[config.mk]
export PLATFORM = ihp-sg13g2
export DESIGN_NAME = gpio_scanner_flat
export DESIGN_NICKNAME = d
export VERILOG_FILES = /design/src/rtl/gpio_scanner_pkg.sv /design/src/rtl/gpio_scanner_if.sv /design/src/rtl/gpio_scanner_debounce.sv /design/src/rtl/gpio_scanner.sv /design/src/flat_wrapper.sv
export SDC_FILE = /design/constraint.sdc
export NUM_CORES = 1
export LEC_CHECK = 0
export BUFFER_PORTS_ARGS = -buffer_cell sg13g2_buf_4
export CAP_MARGIN = 25
export CORE_UTILIZATION = 66
export CTS_CLUSTER_SIZE = 5
export DETAILED_ROUTE_END_ITERATION = 8
export GPL_TIMING_DRIVEN = 0
export PLACE_DENSITY = 0.86
export SYNTH_ARGS = -nofsm -noshare
export SYNTH_HDL_FRONTEND = slang
export SYNTH_SLANG_ARGS = --single-unit
[constraint.sdc]
create_clock -name clk -period 3.37 [get_ports clk]
set_input_delay 0 -clock clk [delete_from_list [all_inputs] [get_ports clk]]
set_output_delay 0 -clock clk [all_outputs]
set_load 0.02 [all_outputs]
[src/rtl/gpio_scanner_pkg.sv]
// Shared address map, scan FSM states and debounce sizing for the GPIO scanner.
package gpio_map_pkg;

  localparam logic [8:0] ADDR_BTN   = 9'd503;
  localparam logic [8:0] ADDR_SW_L  = 9'd504;
  localparam logic [8:0] ADDR_SW_H  = 9'd505;
  localparam logic [8:0] ADDR_LED_L = 9'd506;
  localparam logic [8:0] ADDR_LED_H = 9'd507;
  localparam logic [8:0] ADDR_DIG0  = 9'd508;

  localparam int unsigned DEB_W = 8;

  typedef enum logic [3:0] {
    S_IDLE,
    S_RB,
    S_RL,
    S_RH,
    S_CAP,
    S_UPD,
    S_WL,
    S_WH,
    S_D0,
    S_D1,
    S_D2,
    S_D3
  } scan_state_t;

  function automatic logic [8:0] dig_addr(input logic [1:0] idx);
    return ADDR_DIG0 + {7'd0, idx};
  endfunction

endpackage

[src/rtl/gpio_scanner_if.sv]
// Bus between the scanner (master) and the memory-mapped GPIO block (slave).
interface gpio_scanner_if;
  logic       rw_select;
  logic [8:0] address;
  logic [7:0] data_out;
  logic [7:0] data_in;

  modport master (
    output rw_select,
    output address,
    output data_out,
    input  data_in
  );

  modport slave (
    input  rw_select,
    input  address,
    input  data_out,
    output data_in
  );
endinterface

[src/rtl/gpio_scanner_debounce.sv]
// One-bit scan-rate debouncer; rise pulses combinationally in the step that flips stable to 1.
module button_debounce
  import gpio_map_pkg::*;
#(
  parameter int unsigned DEB_SCANS = 8
) (
  input  logic clk,
  input  logic rst,
  input  logic step,
  input  logic raw,
  output logic stable,
  output logic rise
);

  localparam logic [DEB_W-1:0] LP_LAST = DEB_W'(DEB_SCANS - 1);

  logic [DEB_W-1:0] r_cnt;
  logic             r_stable;
  logic             w_flip;

  assign w_flip = step && (raw != r_stable) && (r_cnt == LP_LAST);
  assign stable = r_stable;
  assign rise   = w_flip && !r_stable;

  always_ff @(posedge clk) begin
    if (rst) begin
      r_cnt    <= '0;
      r_stable <= 1'b0;
    end else if (step) begin
      if (raw == r_stable) begin
        r_cnt <= '0;
      end else if (w_flip) begin
        r_stable <= ~r_stable;
        r_cnt    <= '0;
      end else begin
        r_cnt <= r_cnt + 1'b1;
      end
    end
  end

endmodule

[src/rtl/gpio_scanner.sv]
// GPIO bus master: periodically reads buttons/switches, keeps a button-driven
// counter, mirrors switches to LEDs and writes the counter to four digit registers.
module gpio_scanner
  import gpio_map_pkg::*;
#(
  parameter int unsigned SCAN_DIV  = 100000,
  parameter int unsigned DEB_SCANS = 8
) (
  input  logic                   clk,
  input  logic                   rst,
  gpio_scanner_if.master         bus,
  output logic [15:0]            count,
  output logic                   scan_done
);

  localparam int unsigned     PW       = $clog2(SCAN_DIV);
  localparam logic [PW-1:0]   PRE_LAST = PW'(SCAN_DIV - 1);

  logic [PW-1:0] r_pre;
  logic          w_tick;

  scan_state_t   r_state;
  logic          r_rw;
  logic [8:0]    r_addr;
  logic [7:0]    r_dout;
  logic          r_scan_done;
  logic [3:0]    r_btn_raw;
  logic [15:0]   r_sw;
  logic [15:0]   r_count;

  logic          w_step;
  logic [3:0]    w_btn_stable;
  logic [3:0]    w_rise;
  logic          w_unused;

  assign w_tick   = (r_pre == PRE_LAST);
  assign w_step   = (r_state == S_UPD);
  assign w_unused = ^w_btn_stable;

  always_ff @(posedge clk) begin
    if (rst || w_tick) begin
      r_pre <= '0;
    end else begin
      r_pre <= r_pre + 1'b1;
    end
  end

  for (genvar g = 0; g < 4; g++) begin : g_deb
    button_debounce #(
      .DEB_SCANS (DEB_SCANS)
    ) u_deb (
      .clk    (clk),
      .rst    (rst),
      .step   (w_step),
      .raw    (r_btn_raw[g]),
      .stable (w_btn_stable[g]),
      .rise   (w_rise[g])
    );
  end

  // Bus outputs are loaded on each transition with the values of the state being entered.
  always_ff @(posedge clk) begin
    if (rst) begin
      r_state     <= S_IDLE;
      r_rw        <= 1'b0;
      r_addr      <= '0;
      r_dout      <= '0;
      r_scan_done <= 1'b0;
      r_btn_raw   <= '0;
      r_sw        <= '0;
      r_count     <= '0;
    end else begin
      r_scan_done <= 1'b0;
      case (r_state)
        S_IDLE: begin
          if (w_tick) begin
            r_state <= S_RB;
            r_addr  <= ADDR_BTN;
          end
        end
        S_RB: begin
          r_state <= S_RL;
          r_addr  <= ADDR_SW_L;
        end
        S_RL: begin
          r_btn_raw <= bus.data_in[3:0];
          r_state   <= S_RH;
          r_addr    <= ADDR_SW_H;
        end
        S_RH: begin
          r_sw[7:0] <= bus.data_in;
          r_state   <= S_CAP;
          r_addr    <= ADDR_SW_H;
        end
        S_CAP: begin
          r_sw[15:8] <= bus.data_in;
          r_state    <= S_UPD;
          r_addr     <= '0;
        end
        S_UPD: begin
          // Single action per scan; lower-priority events are dropped.
          if (w_rise[2]) begin
            r_count <= '0;
          end else if (w_rise[3]) begin
            r_count <= r_sw;
          end else if (w_rise[0]) begin
            r_count <= r_count + 16'd1;
          end else if (w_rise[1]) begin
            r_count <= r_count - 16'd1;
          end
          r_state <= S_WL;
          r_rw    <= 1'b1;
          r_addr  <= ADDR_LED_L;
          r_dout  <= r_sw[7:0];
        end
        S_WL: begin
          r_state <= S_WH;
          r_addr  <= ADDR_LED_H;
          r_dout  <= r_sw[15:8];
        end
        S_WH: begin
          r_state <= S_D0;
          r_addr  <= dig_addr(2'd0);
          r_dout  <= {4'b0, r_count[3:0]};
        end
        S_D0: begin
          r_state <= S_D1;
          r_addr  <= dig_addr(2'd1);
          r_dout  <= {4'b0, r_count[7:4]};
        end
        S_D1: begin
          r_state <= S_D2;
          r_addr  <= dig_addr(2'd2);
          r_dout  <= {4'b0, r_count[11:8]};
        end
        S_D2: begin
          r_state <= S_D3;
          r_addr  <= dig_addr(2'd3);
          r_dout  <= {4'b0, r_count[15:12]};
        end
        S_D3: begin
          r_state     <= S_IDLE;
          r_rw        <= 1'b0;
          r_addr      <= '0;
          r_dout      <= '0;
          r_scan_done <= 1'b1;
        end
        default: begin
          r_state <= S_IDLE;
          r_rw    <= 1'b0;
          r_addr  <= '0;
          r_dout  <= '0;
        end
      endcase
    end
  end

  assign bus.rw_select = r_rw;
  assign bus.address   = r_addr;
  assign bus.data_out  = r_dout;
  assign count         = r_count;
  assign scan_done     = r_scan_done;

endmodule

[src/flat_wrapper.sv]
// flat-port wrapper written by rule: the top's interface ports become plain ports
module gpio_scanner_flat import gpio_map_pkg::*;
#(
  parameter int unsigned SCAN_DIV  = 100000,
  parameter int unsigned DEB_SCANS = 8
)
  (clk, rst, count, scan_done, bus_rw_select, bus_address, bus_data_out, bus_data_in);
  gpio_scanner_if bus_i ();
  input  logic clk;
  input  logic rst;
  output logic [15:0] count;
  output logic scan_done;
  output wire logic [$bits(bus_i.rw_select)-1:0] bus_rw_select;
  output wire logic [$bits(bus_i.address)-1:0] bus_address;
  output wire logic [$bits(bus_i.data_out)-1:0] bus_data_out;
  input wire logic [$bits(bus_i.data_in)-1:0] bus_data_in;
  assign bus_rw_select = bus_i.rw_select;
  assign bus_address = bus_i.address;
  assign bus_data_out = bus_i.data_out;
  assign bus_i.data_in = bus_data_in;
  gpio_scanner #(.SCAN_DIV(SCAN_DIV), .DEB_SCANS(DEB_SCANS)) u_core (.clk(clk), .rst(rst), .bus(bus_i), .count(count), .scan_done(scan_done));
endmodule
==> metrics.md, run 1 <==
| Metric | Value |
|---|---|
| Failing checks | `fanout limit` |
| H-tree depth | `4` |
| Kind of critical path | `flip-flop to flip-flop` |
| Wirelength per Cell | `26.3 µm` |
| Buf/Inv on CP | `4` |
| Critical Path RT | `3.58 ns` |
| Mapped Avg Cell Area | `15.1 µm²` |
| Post-cts resize count | `0` |
| Hold/Removal Path Class | `input pin to flip-flop` |
| Clock tree from TritonCTS | `built` |
| Synth Instances | `768` |
| Root Buffer | `buf_4` |
| Distinct cell type count after synthesis | `38` |
| Net Sw Power | `458 µW` |
| Die height | `168 µm` |
| Grt ovf | `0` |
| Clock Sinks | `108` |
| WL Metal3 | `10,600 µm` |
| Hold Fails Final Rpt | `0` |
| Area of the core | `17,000 µm²` |
| Yosys Warn Count | `1` |
| Dpl cell area | `13,300 µm²` |
| 1st-iter DRT viols | `737` |
| Max rail drop VDD | `0.00191 V` |
| Clk_skew | `0.00488 ns` |
| Slowest stage delay, CP | `0.34 ns` |
| Metal4 Routed Length | `2600 µm` |
| Status | `finished with violations` |
| Die Wd | `168 µm` |
| GR Util All Layers | `12.7%` |
| Period utilisation layout | `57.2%` |
| Leading register cell type out of synthesis | `dfrbpq_1` |
| Clock Latency Late Sink | `0.34 ns` |
| Nets | `990` |
| Max-fanout violation count | `1` |
| Crit path DAT | `2.14 ns` |
| Leakage dissipation | `0.281 µW` |
| Crit-path cells | `buf_2, buf_1, inv_2, buf_1, nand2_1, nor4_2, and4_1, or3_1, nand3_1, a21oi_1` |
| Vias per cell | `6.46` |
| Std cell rows | `34` |
| Clock-pin slew on the worst setup and hold paths | `0.04 ns` |
| First-pass GRT wire length | `41,100 µm` |
| I/O pin total | `45` |
| Vias in the first global route | `6,078` |
| Seq cells post-synth | `108` |
| Clock network power share | `25.2%` |
| Hold_buf cts | `9` |
| Tap cells | `0` |
| PD cells | `194 nW/µm²` |
| Reg power frac | `66.5%` |
| RSZ-0062 raised after global routing | `no` |
| IO buf count | `43` |
| Synth area leaders | `dfrbpq_1 46%, nor2_1 5.6%, a21oi_1 5.2%` |
| Post-synth top area cell | `dfrbpq_1` |
| Initial antenna violation count | `0` |
| Dpl hpwl | `20,300 µm` |
| Endpoints failing setup | `0` |
| Max Buffers Root-to-Sink | `2` |
| CP Max Fanout | `8` |
| Final Worst Setup Slack | `1.44 ns` |
| Setup_tns | `0 ns` |
| Initial Util | `68.4%` |
| Final Cell Area | `13,800 µm²` |
| Most frequent CP cell | `buf_1` |
| Routed via count | `6,344` |
| Metal2 WL | `12,500 µm` |
| Slowest stage cell, crit path | `nor4_2` |
| Comb pwr share | `8.4%` |
| Final min period | `1.93 ns` |
| Fin. max-slew vios | `0` |
| Routability Congestion | `0.542` |
| Cell area after synthesis | `11,600 µm²` |
| DRC | `0` |
| Most frequent cell after synthesis | `dfrbpq_1` |
| Min Hold Slack | `0.230 ns` |
| Drt total wl | `25,900 µm` |
| Diode count | `0` |
| CTS Buf Count | `17` |
| Max_slew headroom | `85.7%` |
| Power Internal | `2220 µW` |
| Post-synthesis sequential area ratio | `45.6%` |
| Die ar. | `28,100 µm²` |
| CP top delay family | `simple AND/OR/NAND/NOR gates` |
| Routed Antenna Nets | `0` |
| Area Overhead vs Synth | `19.0%` |
| Max cap viols | `0` |
| Worst-Margin Slew | `0.357 ns` |
| Place WS | `1.51 ns` |
| Crit end category | `flip-flop` |
| Share of the synthesized area in the top cell type | `45.6%` |
| Fmax | `519 MHz` |
| Top post-synthesis cells by count | `108 x dfrbpq_1, 90 x nor2_1, 76 x nand2_1, 67 x a21oi_1, 48 x buf_1` |
| 1st-pass router iterations | `5` |
| Net Sw Frac | `17.1%` |
| Largest net degree at the start of global routing | `17` |
| Postcts setup bufs | `0` |
| Critical path launch point type | `flip-flop` |
| Share of layout cells above drive strength 1 | `9.67%` |
==> flip-flops by register name (all words and copies together) (netlist names), 5 cells and up <==
signal                    cells
u_core.bus.data_out           8
u_core.count                 16
u_core.r_sw                  16
u_core.r_pre                 17
u_core.bus.address            5
u_core.g_deb.u_deb.r_cnt     32
==> per-stage QoR <==
step	total power, µW	util, %	cells
3_3_place_gp	2000	76.7	918
6_report	2680	81.4	982
3_5_place_dp	2010	78.1	952
2_1_floorplan	1930	-	875
5_1_grt	2760	81.4	982
4_1_cts	2690	81.4	982
==> power groups by stage <==
| stage | Sequential, µW | Clock (µW) | Combinational (µW) |
|---|---|---|---|
| floorplan | 1810 | 0 | 121 |
| global placement | 1800 | 0 | 196 |
| detailed placement | 1800 | 0 | 211 |
| CTS | 1780 | 685 | 219 |
| global route | 1780 | 733 | 243 |
| finish | 1780 | 675 | 224 |
==> final timing paths <==
check | start | endpoint | slack, ns | depth (start not counted)
worst max-delay path | u_core.r_state[3] | u_core.count[12] | 1.44 | 10
worst min-delay path | bus_data_in[6] | u_core.r_sw[6] | 0.23 | 4
worst max register to register | u_core.r_state[3] | u_core.count[12] | 1.44 | 10
worst min register to register | u_core.bus.data_out[5] | u_core.bus.data_out[5] | 0.30 | 2
==> worst register-to-register path: stages, from the launching register on <==
cell      delay, ns
dfrbpq_1       0.20
buf_2          0.10
buf_1          0.15
inv_2          0.07
buf_1          0.23
nand2_1        0.19
nor4_2         0.34
and4_1         0.25
or3_1          0.10
nand3_1        0.08
a21oi_1        0.08
==> final cells by class <==
| cell class | count | area (µm²) |
|---|---|---|
| Multi-Input combinational cell | 564 | 5510 |
| Inverter | 26 | 143 |
| Clock inverter | 4 | 21.8 |
| Clock buffer | 17 | 392 |
| Buffer | 69 | 650 |
| Timing Repair Buffer | 86 | 1020 |
| Sequential cell | 108 | 5290 |
| Tie cell | 108 | 784 |
| Fill cell | 682 | 3150 |
==> layer usage <==
metal | global-route usage, % | part of all wire [%]
Metal2 | 33.3 | 48
Metal3 | 18.4 | 41
Metal4 | 0.943 | 10
Metal5 | 0 | 0.59
==> cell families after synthesis <==
| family | Yosys count | share of synthesized area (%) |
|---|---|---|
| simple gates | 379 | 29.7 |
| compound gates | 139 | 11.8 |
| flops | 108 | 45.6 |
| buf+inv | 95 | 6.83 |
| xor+xnor | 36 | 4.50 |
| mux | 10 | 1.56 |
| other cells | 1 | 0.0625 |
==> cell usage in the layout (no fill, tap or decap), types with 6 or more instances in the layout <==
master	synthesis	routed
buf_4	3	47
mux2_1	10	10
nor2_1	90	90
tiehi	1	108
xor2_1	23	23
or4_1	12	12
nand2_1	76	76
or2_1	10	10
a22oi_1	26	26
a221oi_1	9	9
dlygate4sd3_1	0	9
and4_1	6	6
nor2b_1	17	17
nor4_1	19	19
buf_1	48	82
nand4_1	29	29
xnor2_1	13	13
nand3_1	47	47
and2_1	18	18
a21oi_1	67	67
nand2b_1	14	14
buf_2	13	13
buf_8	4	20
dfrbpq_1	108	108
inv_1	25	29
o21ai_1	34	34
nor3_1	17	17
No activity file was read; power rests on OpenSTA's default activity.
==> inputs of run 2 (changes only) <==
- CORE_UTILIZATION: 66 -> 61
- PLACE_DENSITY: 0.86 -> 0.8
- clock period: 3.37 -> 1.85 ns (I/O delays scaled with it)
==> run 2 against run 1 <==
The run ends with hold timing, fanout limit unresolved. Clock skew is essentially flat. Die area increased by 6.5%. Global-route usage down 1.2 points. Final cell count grew 0.41%. Final area increased by 0.32%. Fmax rose by 13%. First-iteration DRC count shrank 38%. Sequential cell count unchanged. Non-clock buffer count grew 4. Hold slack worse by 0.23 ns. Register-to-register slack worse by 1.3 ns. Critical endpoint is now u_core.g_deb[3].u_deb.r_cnt[2]. Highest routed layer unchanged.
==> metrics.md, run 2 (synthesis results as in run 1) <==
| Metric | Value |
|---|---|
| Reg power frac | `66.5% (about the same)` |
| Period utilisation layout | `91.9% (was 57.2%)` |
| GR Util All Layers | `11.5% (was 12.7%)` |
| Max reg flops | `32 (unchanged)` |
| Largest net degree at the start of global routing | `17 (unchanged)` |
| Vias per cell | `6.38 (was 6.46)` |
| WHS Path Cells | `3 (was 4)` |
| Fin. max-slew vios | `0 (unchanged)` |
| Net Sw Power | `829 µW (was 458 µW)` |
| Routed via count | `6,291 (was 6,344)` |
| Clock Sinks | `108 (unchanged)` |
| First-pass GRT wire length | `40,200 µm (was 41,100 µm)` |
| 1st-pass router iterations | `5 (unchanged)` |
| Grt ovf | `0 (unchanged)` |
| Hold Fails Final Rpt | `1 (was 0)` |
| Final min period | `1.70 ns (was 1.93 ns)` |
| Status | `finished with violations (unchanged)` |
| Max-fanout violation count | `1 (unchanged)` |
| Cells on worst reg2reg path | `9 (was 10)` |
| Failing checks | `hold timing, fanout limit (was fanout limit)` |
| Min Hold Slack | `-0.00114 ns (was 0.230 ns)` |
| Metal4 Routed Length | `2100 µm (was 2600 µm)` |
| Tap cells | `0 (unchanged)` |
| Net Sw Frac | `17.0% (was 17.1%)` |
| Metal2 WL | `12,400 µm (was 12,500 µm)` |
| H-tree depth | `4 (unchanged)` |
| Initial Util | `62.1% (was 68.4%)` |
| Slowest stage delay, CP | `0.23 ns (was 0.34 ns)` |
| Clock network power share | `25.2% (about the same)` |
| IO buf count | `43 (unchanged)` |
| Max rail drop VDD | `0.00756 V (was 0.00191 V)` |
| Die ar. | `29,900 µm² (was 28,100 µm²)` |
| Routed Antenna Nets | `0 (unchanged)` |
| WL Metal3 | `10,700 µm (was 10,600 µm)` |
| Critical Path RT | `2.07 ns (was 3.58 ns)` |
| Comb pwr share | `8.3% (was 8.4%)` |
| Die Wd | `173 µm (was 168 µm)` |
| CTS Buf Count | `17 (unchanged)` |
| DRC | `0 (unchanged)` |
| Most frequent CP cell | `buf_1 (unchanged)` |
| Clock tree from TritonCTS | `built (unchanged)` |
| Reg with most FFs | `u_core.g_deb.u_deb.r_cnt (unchanged)` |
| Clk_skew | `0.00484 ns (was 0.00488 ns)` |
| Share of layout cells above drive strength 1 | `10.4% (was 9.67%)` |
| Routability Congestion | `0.515 (was 0.542)` |
| Clock-pin slew on the worst setup and hold paths | `0.04 ns (about the same)` |
| Drt total wl | `25,200 µm (was 25,900 µm)` |
| Slowest stage cell, crit path | `dfrbpq_1 (was nor4_2)` |
| Top flop regs | `u_core.g_deb.u_deb.r_cnt: 32 flops, u_core.r_pre: 17 flops (unchanged)` |
| Kind of critical path | `flip-flop to flip-flop (unchanged)` |
| Pwr Total | `4880 µW (was 2680 µW)` |
| Vias in the first global route | `5,965 (was 6,078)` |
| Crit path DAT | `1.92 ns (was 2.14 ns)` |
| Leakage dissipation | `0.374 µW (was 0.281 µW)` |
| PD cells | `352 nW/µm² (was 194 nW/µm²)` |
| Die height | `173 µm (was 168 µm)` |
| Hold/Removal Path Class | `input pin to flip-flop (unchanged)` |
| Register area | `5290 µm² (unchanged)` |
| Critical path launch point type | `flip-flop (unchanged)` |
| Initial antenna violation count | `0 (unchanged)` |
| CP Max Fanout | `8 (unchanged)` |
| Clock Latency Late Sink | `0.34 ns (about the same)` |
| Max_slew headroom | `84.8% (was 85.7%)` |
| Endpoints failing setup | `0 (unchanged)` |
| Crit-path cells | `buf_2, buf_1, inv_1, nor2_2, nand2_2, buf_1, buf_1, o21ai_1, a21oi_1 (was buf_2, buf_1, inv_2, buf_1, nand2_1, nor4_2, and4_1, or3_1, nand3_1, a21oi_1)` |
| Dpl cell area | `13,300 µm² (unchanged)` |
| # fillers | `863 (was 682)` |
| Dpl hpwl | `19,900 µm (was 20,300 µm)` |
| Setup_tns | `0 ns (unchanged)` |
| I/O pin total | `45 (unchanged)` |
| 1st-iter DRT viols | `454 (was 737)` |
| Area of the core | `18,700 µm² (was 17,000 µm²)` |
| Area Overhead vs Synth | `19.4% (was 19.0%)` |
| Final core occ | `74.2% (was 81.4%)` |
| Final Cell Area | `13,900 µm² (was 13,800 µm²)` |
| Fmax | `588 MHz (was 519 MHz)` |
| Crit end category | `flip-flop (unchanged)` |
| Wirelength per Cell | `25.6 µm (was 26.3 µm)` |
| Power Internal | `4050 µW (was 2220 µW)` |
| Nets | `994 (was 990)` |
| Std cell rows | `36 (was 34)` |
| Diode count | `0 (unchanged)` |
| Worst-Margin Slew | `0.380 ns (was 0.357 ns)` |
| Footprint of the multi-input gates | `5530 µm² (was 5510 µm²)` |
| Commonest non-fill, non-tap cells in the layout | `108 x dfrbpq_1, 108 x tiehi, 89 x nor2_1 (was 108 x dfrbpq_1, 108 x tiehi, 90 x nor2_1)` |
| Max cap viols | `0 (unchanged)` |
| Max Buffers Root-to-Sink | `2 (unchanged)` |
| Root Buffer | `buf_4 (unchanged)` |
run 2: path summary, 6_finish.rpt:
| check | slack [ns] | startpoint | to |
|---|---|---|---|
| worst max-delay path | 0.15 | u_core.r_state[2] | u_core.g_deb[3].u_deb.r_cnt[2] |
| worst min-delay path | -0.001 | rst | u_core.r_sw[14] |
| worst max register to register | 0.15 | u_core.r_state[2] | u_core.g_deb[3].u_deb.r_cnt[2] |
| worst min register to register | 0.30 | u_core.bus.data_out[5] | u_core.bus.data_out[5] |
run 2: worst max-delay path, delay by kind of cell, from the launching register on:
| family | cells | cell delay (ns) |
|---|---|---|
| simple gates | 2 | 0.35 |
| flops | 1 | 0.23 |
| compound gates | 2 | 0.23 |
| buf+inv | 5 | 0.77 |
run 2: through the flow:
stage	worst slack (ns)	hold slack, ns	cells
floorplan	0.445	0.106	875
global placement	0.163	0.175	918
detailed placement	-0.0542	0.182	952
CTS	0.0116	0.00389	983
global route	-0.0182	0.000135	986
finish	0.150	-0.00114	986
run 2: final cells by class:
class                   count  area share [%]
clock inverters             4           0.157
tie cells                 108            5.66
multi-input cells         564            39.9
clock buffers              17            2.83
plain buffers              69            4.69
inverters                  26            1.03
repair buffers             90            7.54
flip-flops and latches    108            38.2
run 2: timing repair:
action	CTS	global route
hold buffers	8	0
setup buffers	2	3
hold endpoints to repair	20	0
gates resized for setup	0	6
setup endpoints to repair	6	29
pin swaps	1	2
run 2: per-layer routing:
metal   share of wire (%)  up-vias  GRT usage, %
Metal2                 49     2806          29.9
Metal5               0.14        -             0
Metal3                 42      390          17.3
Metal1                  -     3083             -
Metal4                8.3       12         0.240
run 2: power by group through the flow:
stage	combinational [µW]	clock, µW	sequential (µW)
after global placement	361	0	3280
final	405	1230	3250
after floorplan	220	0	3290
after CTS	399	1250	3250
after global routing	442	1330	3250
after detailed placement	387	0	3280
==> inputs of run 3 (changes only) <==
- ABC_AREA: not set -> 1
- CELL_PAD_IN_SITES_DETAIL_PLACEMENT: not set -> 1
- CELL_PAD_IN_SITES_GLOBAL_PLACEMENT: not set -> 1
- CORE_UTILIZATION: 61 -> 47
- PLACE_DENSITY: 0.8 -> 0.79
==> run 3 against run 2 <==
Critical path type unchanged. Register-to-register slack worse by 0.65 ns. Clock-buffer cell count unchanged. Fmax is 28% lower. The run ends with fanout limit, setup timing unresolved. Clock skew increased by 0.0031 ns. Area after synthesis decreased by 7.1%. Sequential share of layout area fell by 1.4 points. Sequential power barely moved.
==> metrics.md, run 3 <==
| Metric | Value |
|---|---|
| Share of the synthesized area in the top cell type | `49.1% (was 45.6%)` |
| H-tree depth | `4 (unchanged)` |
| First-pass GRT wire length | `45,000 µm (was 40,200 µm)` |
| Max reg flops | `32 (unchanged)` |
| Final Worst Setup Slack | `-0.501 ns (was 0.150 ns)` |
| Routed via count | `6,369 (was 6,291)` |
| 1st-pass router iterations | `4 (was 5)` |
| Kind of critical path | `flip-flop to flip-flop (unchanged)` |
| Fmax | `425 MHz (was 588 MHz)` |
| Worst-Margin Slew | `0.395 ns (was 0.380 ns)` |
| Drt total wl | `30,900 µm (was 25,200 µm)` |
| Most common cell after layout, fill and taps aside | `tiehi` |
| Distinct cell type count after synthesis | `33 (was 38)` |
| # fillers | `1,548 (was 863)` |
| 1st-iter DRT viols | `520 (was 454)` |
| Leakage dissipation | `0.455 µW (was 0.374 µW)` |
| Max_slew headroom | `84.2% (was 84.8%)` |
| Tap cells | `0 (unchanged)` |
| Clock tree from TritonCTS | `built (unchanged)` |
| Clk_skew | `0.00793 ns (was 0.00484 ns)` |
| Share of layout cells above drive strength 1 | `17.9% (was 10.4%)` |
| Post-synthesis sequential area ratio | `49.1% (was 45.6%)` |
| IO buf count | `43 (unchanged)` |
| Period utilisation layout | `127% (was 91.9%)` |
| Dpl hpwl | `19,800 µm (was 19,900 µm)` |
| Hold Fails Final Rpt | `0 (was 1)` |
| Initial antenna violation count | `0 (unchanged)` |
| Clock Latency Late Sink | `0.30 ns (was 0.34 ns)` |
| GR Util All Layers | `11.6% (was 11.5%)` |
| Clock Sinks | `108 (unchanged)` |
| Synth area leaders | `dfrbpq_1 49%, a21oi_1 7.8%, o21ai_1 6.1% (was dfrbpq_1 46%, nor2_1 5.6%, a21oi_1 5.2%)` |
| Failing checks | `fanout limit, setup timing (was hold timing, fanout limit)` |
| Synth Instances | `749 (was 768)` |
| Top flop regs | `u_core.g_deb.u_deb.r_cnt: 32 flops, u_core.r_pre: 17 flops (unchanged)` |
| Initial Util | `48.5% (was 62.1%)` |
| Endpoints failing setup | `16 (was 0)` |
| Crit path DAT | `2.52 ns (was 1.92 ns)` |
| Seq cells post-synth | `108 (unchanged)` |
| Largest net degree at the start of global routing | `17 (unchanged)` |
| Leading register cell type out of synthesis | `dfrbpq_1 (unchanged)` |
| Status | `finished with violations (unchanged)` |
| Routability Congestion | `0.505 (was 0.515)` |
| Vias in the first global route | `6,360 (was 5,965)` |
| Most frequent cell after synthesis | `dfrbpq_1 (unchanged)` |
| Die height | `186 µm (was 173 µm)` |
| DRC | `0 (unchanged)` |
| RSZ-0062 raised after global routing | `yes` |
| Max rail drop VDD | `0.0100 V (was 0.00756 V)` |
| Post-synth top area cell | `dfrbpq_1 (unchanged)` |
| Final min period | `2.35 ns (was 1.70 ns)` |
| Cell area after synthesis | `10,800 µm² (was 11,600 µm²)` |
| Nets | `1,048 (was 994)` |
| CTS Buf Count | `17 (unchanged)` |
| Final Cell Area | `14,400 µm² (was 13,900 µm²)` |
| Clock-pin slew on the worst setup and hold paths | `0.03 ns (was 0.04 ns)` |
| Vias per cell | `6.12 (was 6.38)` |
| Top post-synthesis cells by count | `108 x dfrbpq_1, 97 x inv_1, 93 x a21oi_1, 88 x nand2_1, 83 x nor2_1 (was 108 x dfrbpq_1, 90 x nor2_1, 76 x nand2_1, 67 x a21oi_1, 48 x buf_1)` |
| Dpl cell area | `12,400 µm² (was 13,300 µm²)` |
| CP Max Fanout | `5 (was 8)` |
| Die Wd | `186 µm (was 173 µm)` |
| Final core occ | `65.0% (was 74.2%)` |
| Wirelength per Cell | `29.7 µm (was 25.6 µm)` |
| Std cell rows | `39 (was 36)` |
| Commonest non-fill, non-tap cells in the layout | `108 x tiehi, 102 x buf_1, 101 x dfrbpq_1 (was 108 x dfrbpq_1, 108 x tiehi, 89 x nor2_1)` |
| Reg with most FFs | `u_core.g_deb.u_deb.r_cnt (unchanged)` |
| Critical path launch point type | `flip-flop (unchanged)` |
| Setup_tns | `-5.46 ns (was 0 ns)` |
| Hold/Removal Path Class | `flip-flop to flip-flop (was input pin to flip-flop)` |
| Grt ovf | `0 (unchanged)` |
| Fin. max-slew vios | `0 (unchanged)` |
| Root Buffer | `buf_8 (was buf_4)` |
| Max Buffers Root-to-Sink | `2 (unchanged)` |
| Max-fanout violation count | `1 (unchanged)` |
| Crit end category | `flip-flop (unchanged)` |
| Diode count | `0 (unchanged)` |
| Area Overhead vs Synth | `33.9% (was 19.4%)` |
| Yosys Warn Count | `1 (unchanged)` |
| Register area | `5300 µm² (was 5290 µm²)` |
| Footprint of the multi-input gates | `4740 µm² (was 5530 µm²)` |
| Area of the core | `22,200 µm² (was 18,700 µm²)` |
| Routed Antenna Nets | `0 (unchanged)` |
| Mapped Avg Cell Area | `14.4 µm² (was 15.1 µm²)` |
| PD cells | `388 nW/µm² (was 352 nW/µm²)` |
| Max cap viols | `0 (unchanged)` |
| Die ar. | `34,800 µm² (was 29,900 µm²)` |
| I/O pin total | `45 (unchanged)` |
| Critical Path RT | `2.02 ns (was 2.07 ns)` |
[run 3: cell types whose count changed after synthesis, sizes merged, moves of 22 or more]
cell	change
inv	+79
o21ai	+38
buf	-36
a21oi	+29
nand3	-24
nand2	+23
nand4	-22
[run 3: kinds of logic after synthesis]
logic type	Yosys count	share of synthesized area [%]
XOR/XNOR	20	2.69
buffers and inverters	138	8.50
AO/OA/AOI/OAI	197	17.6
other	1	0.0673
AND/OR/NAND/NOR	285	22.1
flip-flops	108	49.1
[run 3: power breakdown]
group | total (µW) | internal (µW) | switching (µW)
Clock | 2000 | 1300 | 699
Combinational | 326 | 124 | 201
Sequential | 3270 | 3240 | 27.7
Total | 5590 | 4670 | 928
[run 3: routing by layer]
metal | vias up | part of all wire (%) | global-route usage (%) | wire length (µm)
Metal5 | - | 0.0032 | 0 | 1
Metal4 | 2 | 8.2 | 1.35 | 2540
Metal3 | 290 | 40 | 16.8 | 12200
Metal2 | 3018 | 52 | 29.8 | 16100
Metal1 | 3059 | - | - | -
[run 3: layout make-up]
type	count	share of cell area, %
buffer	32	2.50
tie	108	5.43
inverter	105	4.39
multi-input combinational	502	32.8
sequential	108	36.7
timing repair buffer	164	12.7
clock inverter	4	0.151
clock buffer	17	5.19
[run 3: worst paths after layout]
path	slack, ns	from	endpoint	depth (start not counted)
worst max-delay path	-0.50	u_core.r_state[0]	u_core.count[10]	22
worst min-delay path	0.25	u_core.r_pre[0]	u_core.r_pre[0]	1
worst max register to register	-0.50	u_core.r_state[0]	u_core.count[10]	22
worst min register to register	0.25	u_core.r_pre[0]	u_core.r_pre[0]	1
[run 3: stage by stage]
| stage | hold WS (ns) | std cells | setup slack [ns] | power [µW] |
|---|---|---|---|---|
| global placement | 0.191 | 899 | -0.601 | 3570 |
| CTS | 0.259 | 1043 | -0.397 | 5590 |
| global route | 0.271 | 1040 | -0.673 | 5740 |
| floorplan | 0.112 | 856 | -0.0719 | 3450 |
| detailed placement | 0.201 | 922 | -1.05 | 3590 |
| finish | 0.254 | 1040 | -0.501 | 5590 |
[run 3: what timing repair did]
action	CTS	global route
setup endpoints to repair	19	28
gates resized for setup	46	63
hold buffers	9	0
setup buffers	104	42
hold endpoints to repair	22	0
pin swaps	21	41
[run 3: critical path: stages (launching register included)]
cell	delay (ns)
dfrbpq_2	0.20
inv_2	0.04
nor2_2	0.09
nand2_2	0.07
buf_8	0.09
inv_8	0.03
nand2_2	0.06
nor3_2	0.14
buf_8	0.12
buf_1	0.08
nand2b_1	0.14
nand3_1	0.12
nand3_1	0.15
nand2_2	0.07
a21oi_2	0.07
nand2_2	0.04
o21ai_1	0.11
nand2b_2	0.06
nand2_2	0.06
buf_2	0.10
o21ai_1	0.15
nand2_1	0.11
a21oi_1	0.11
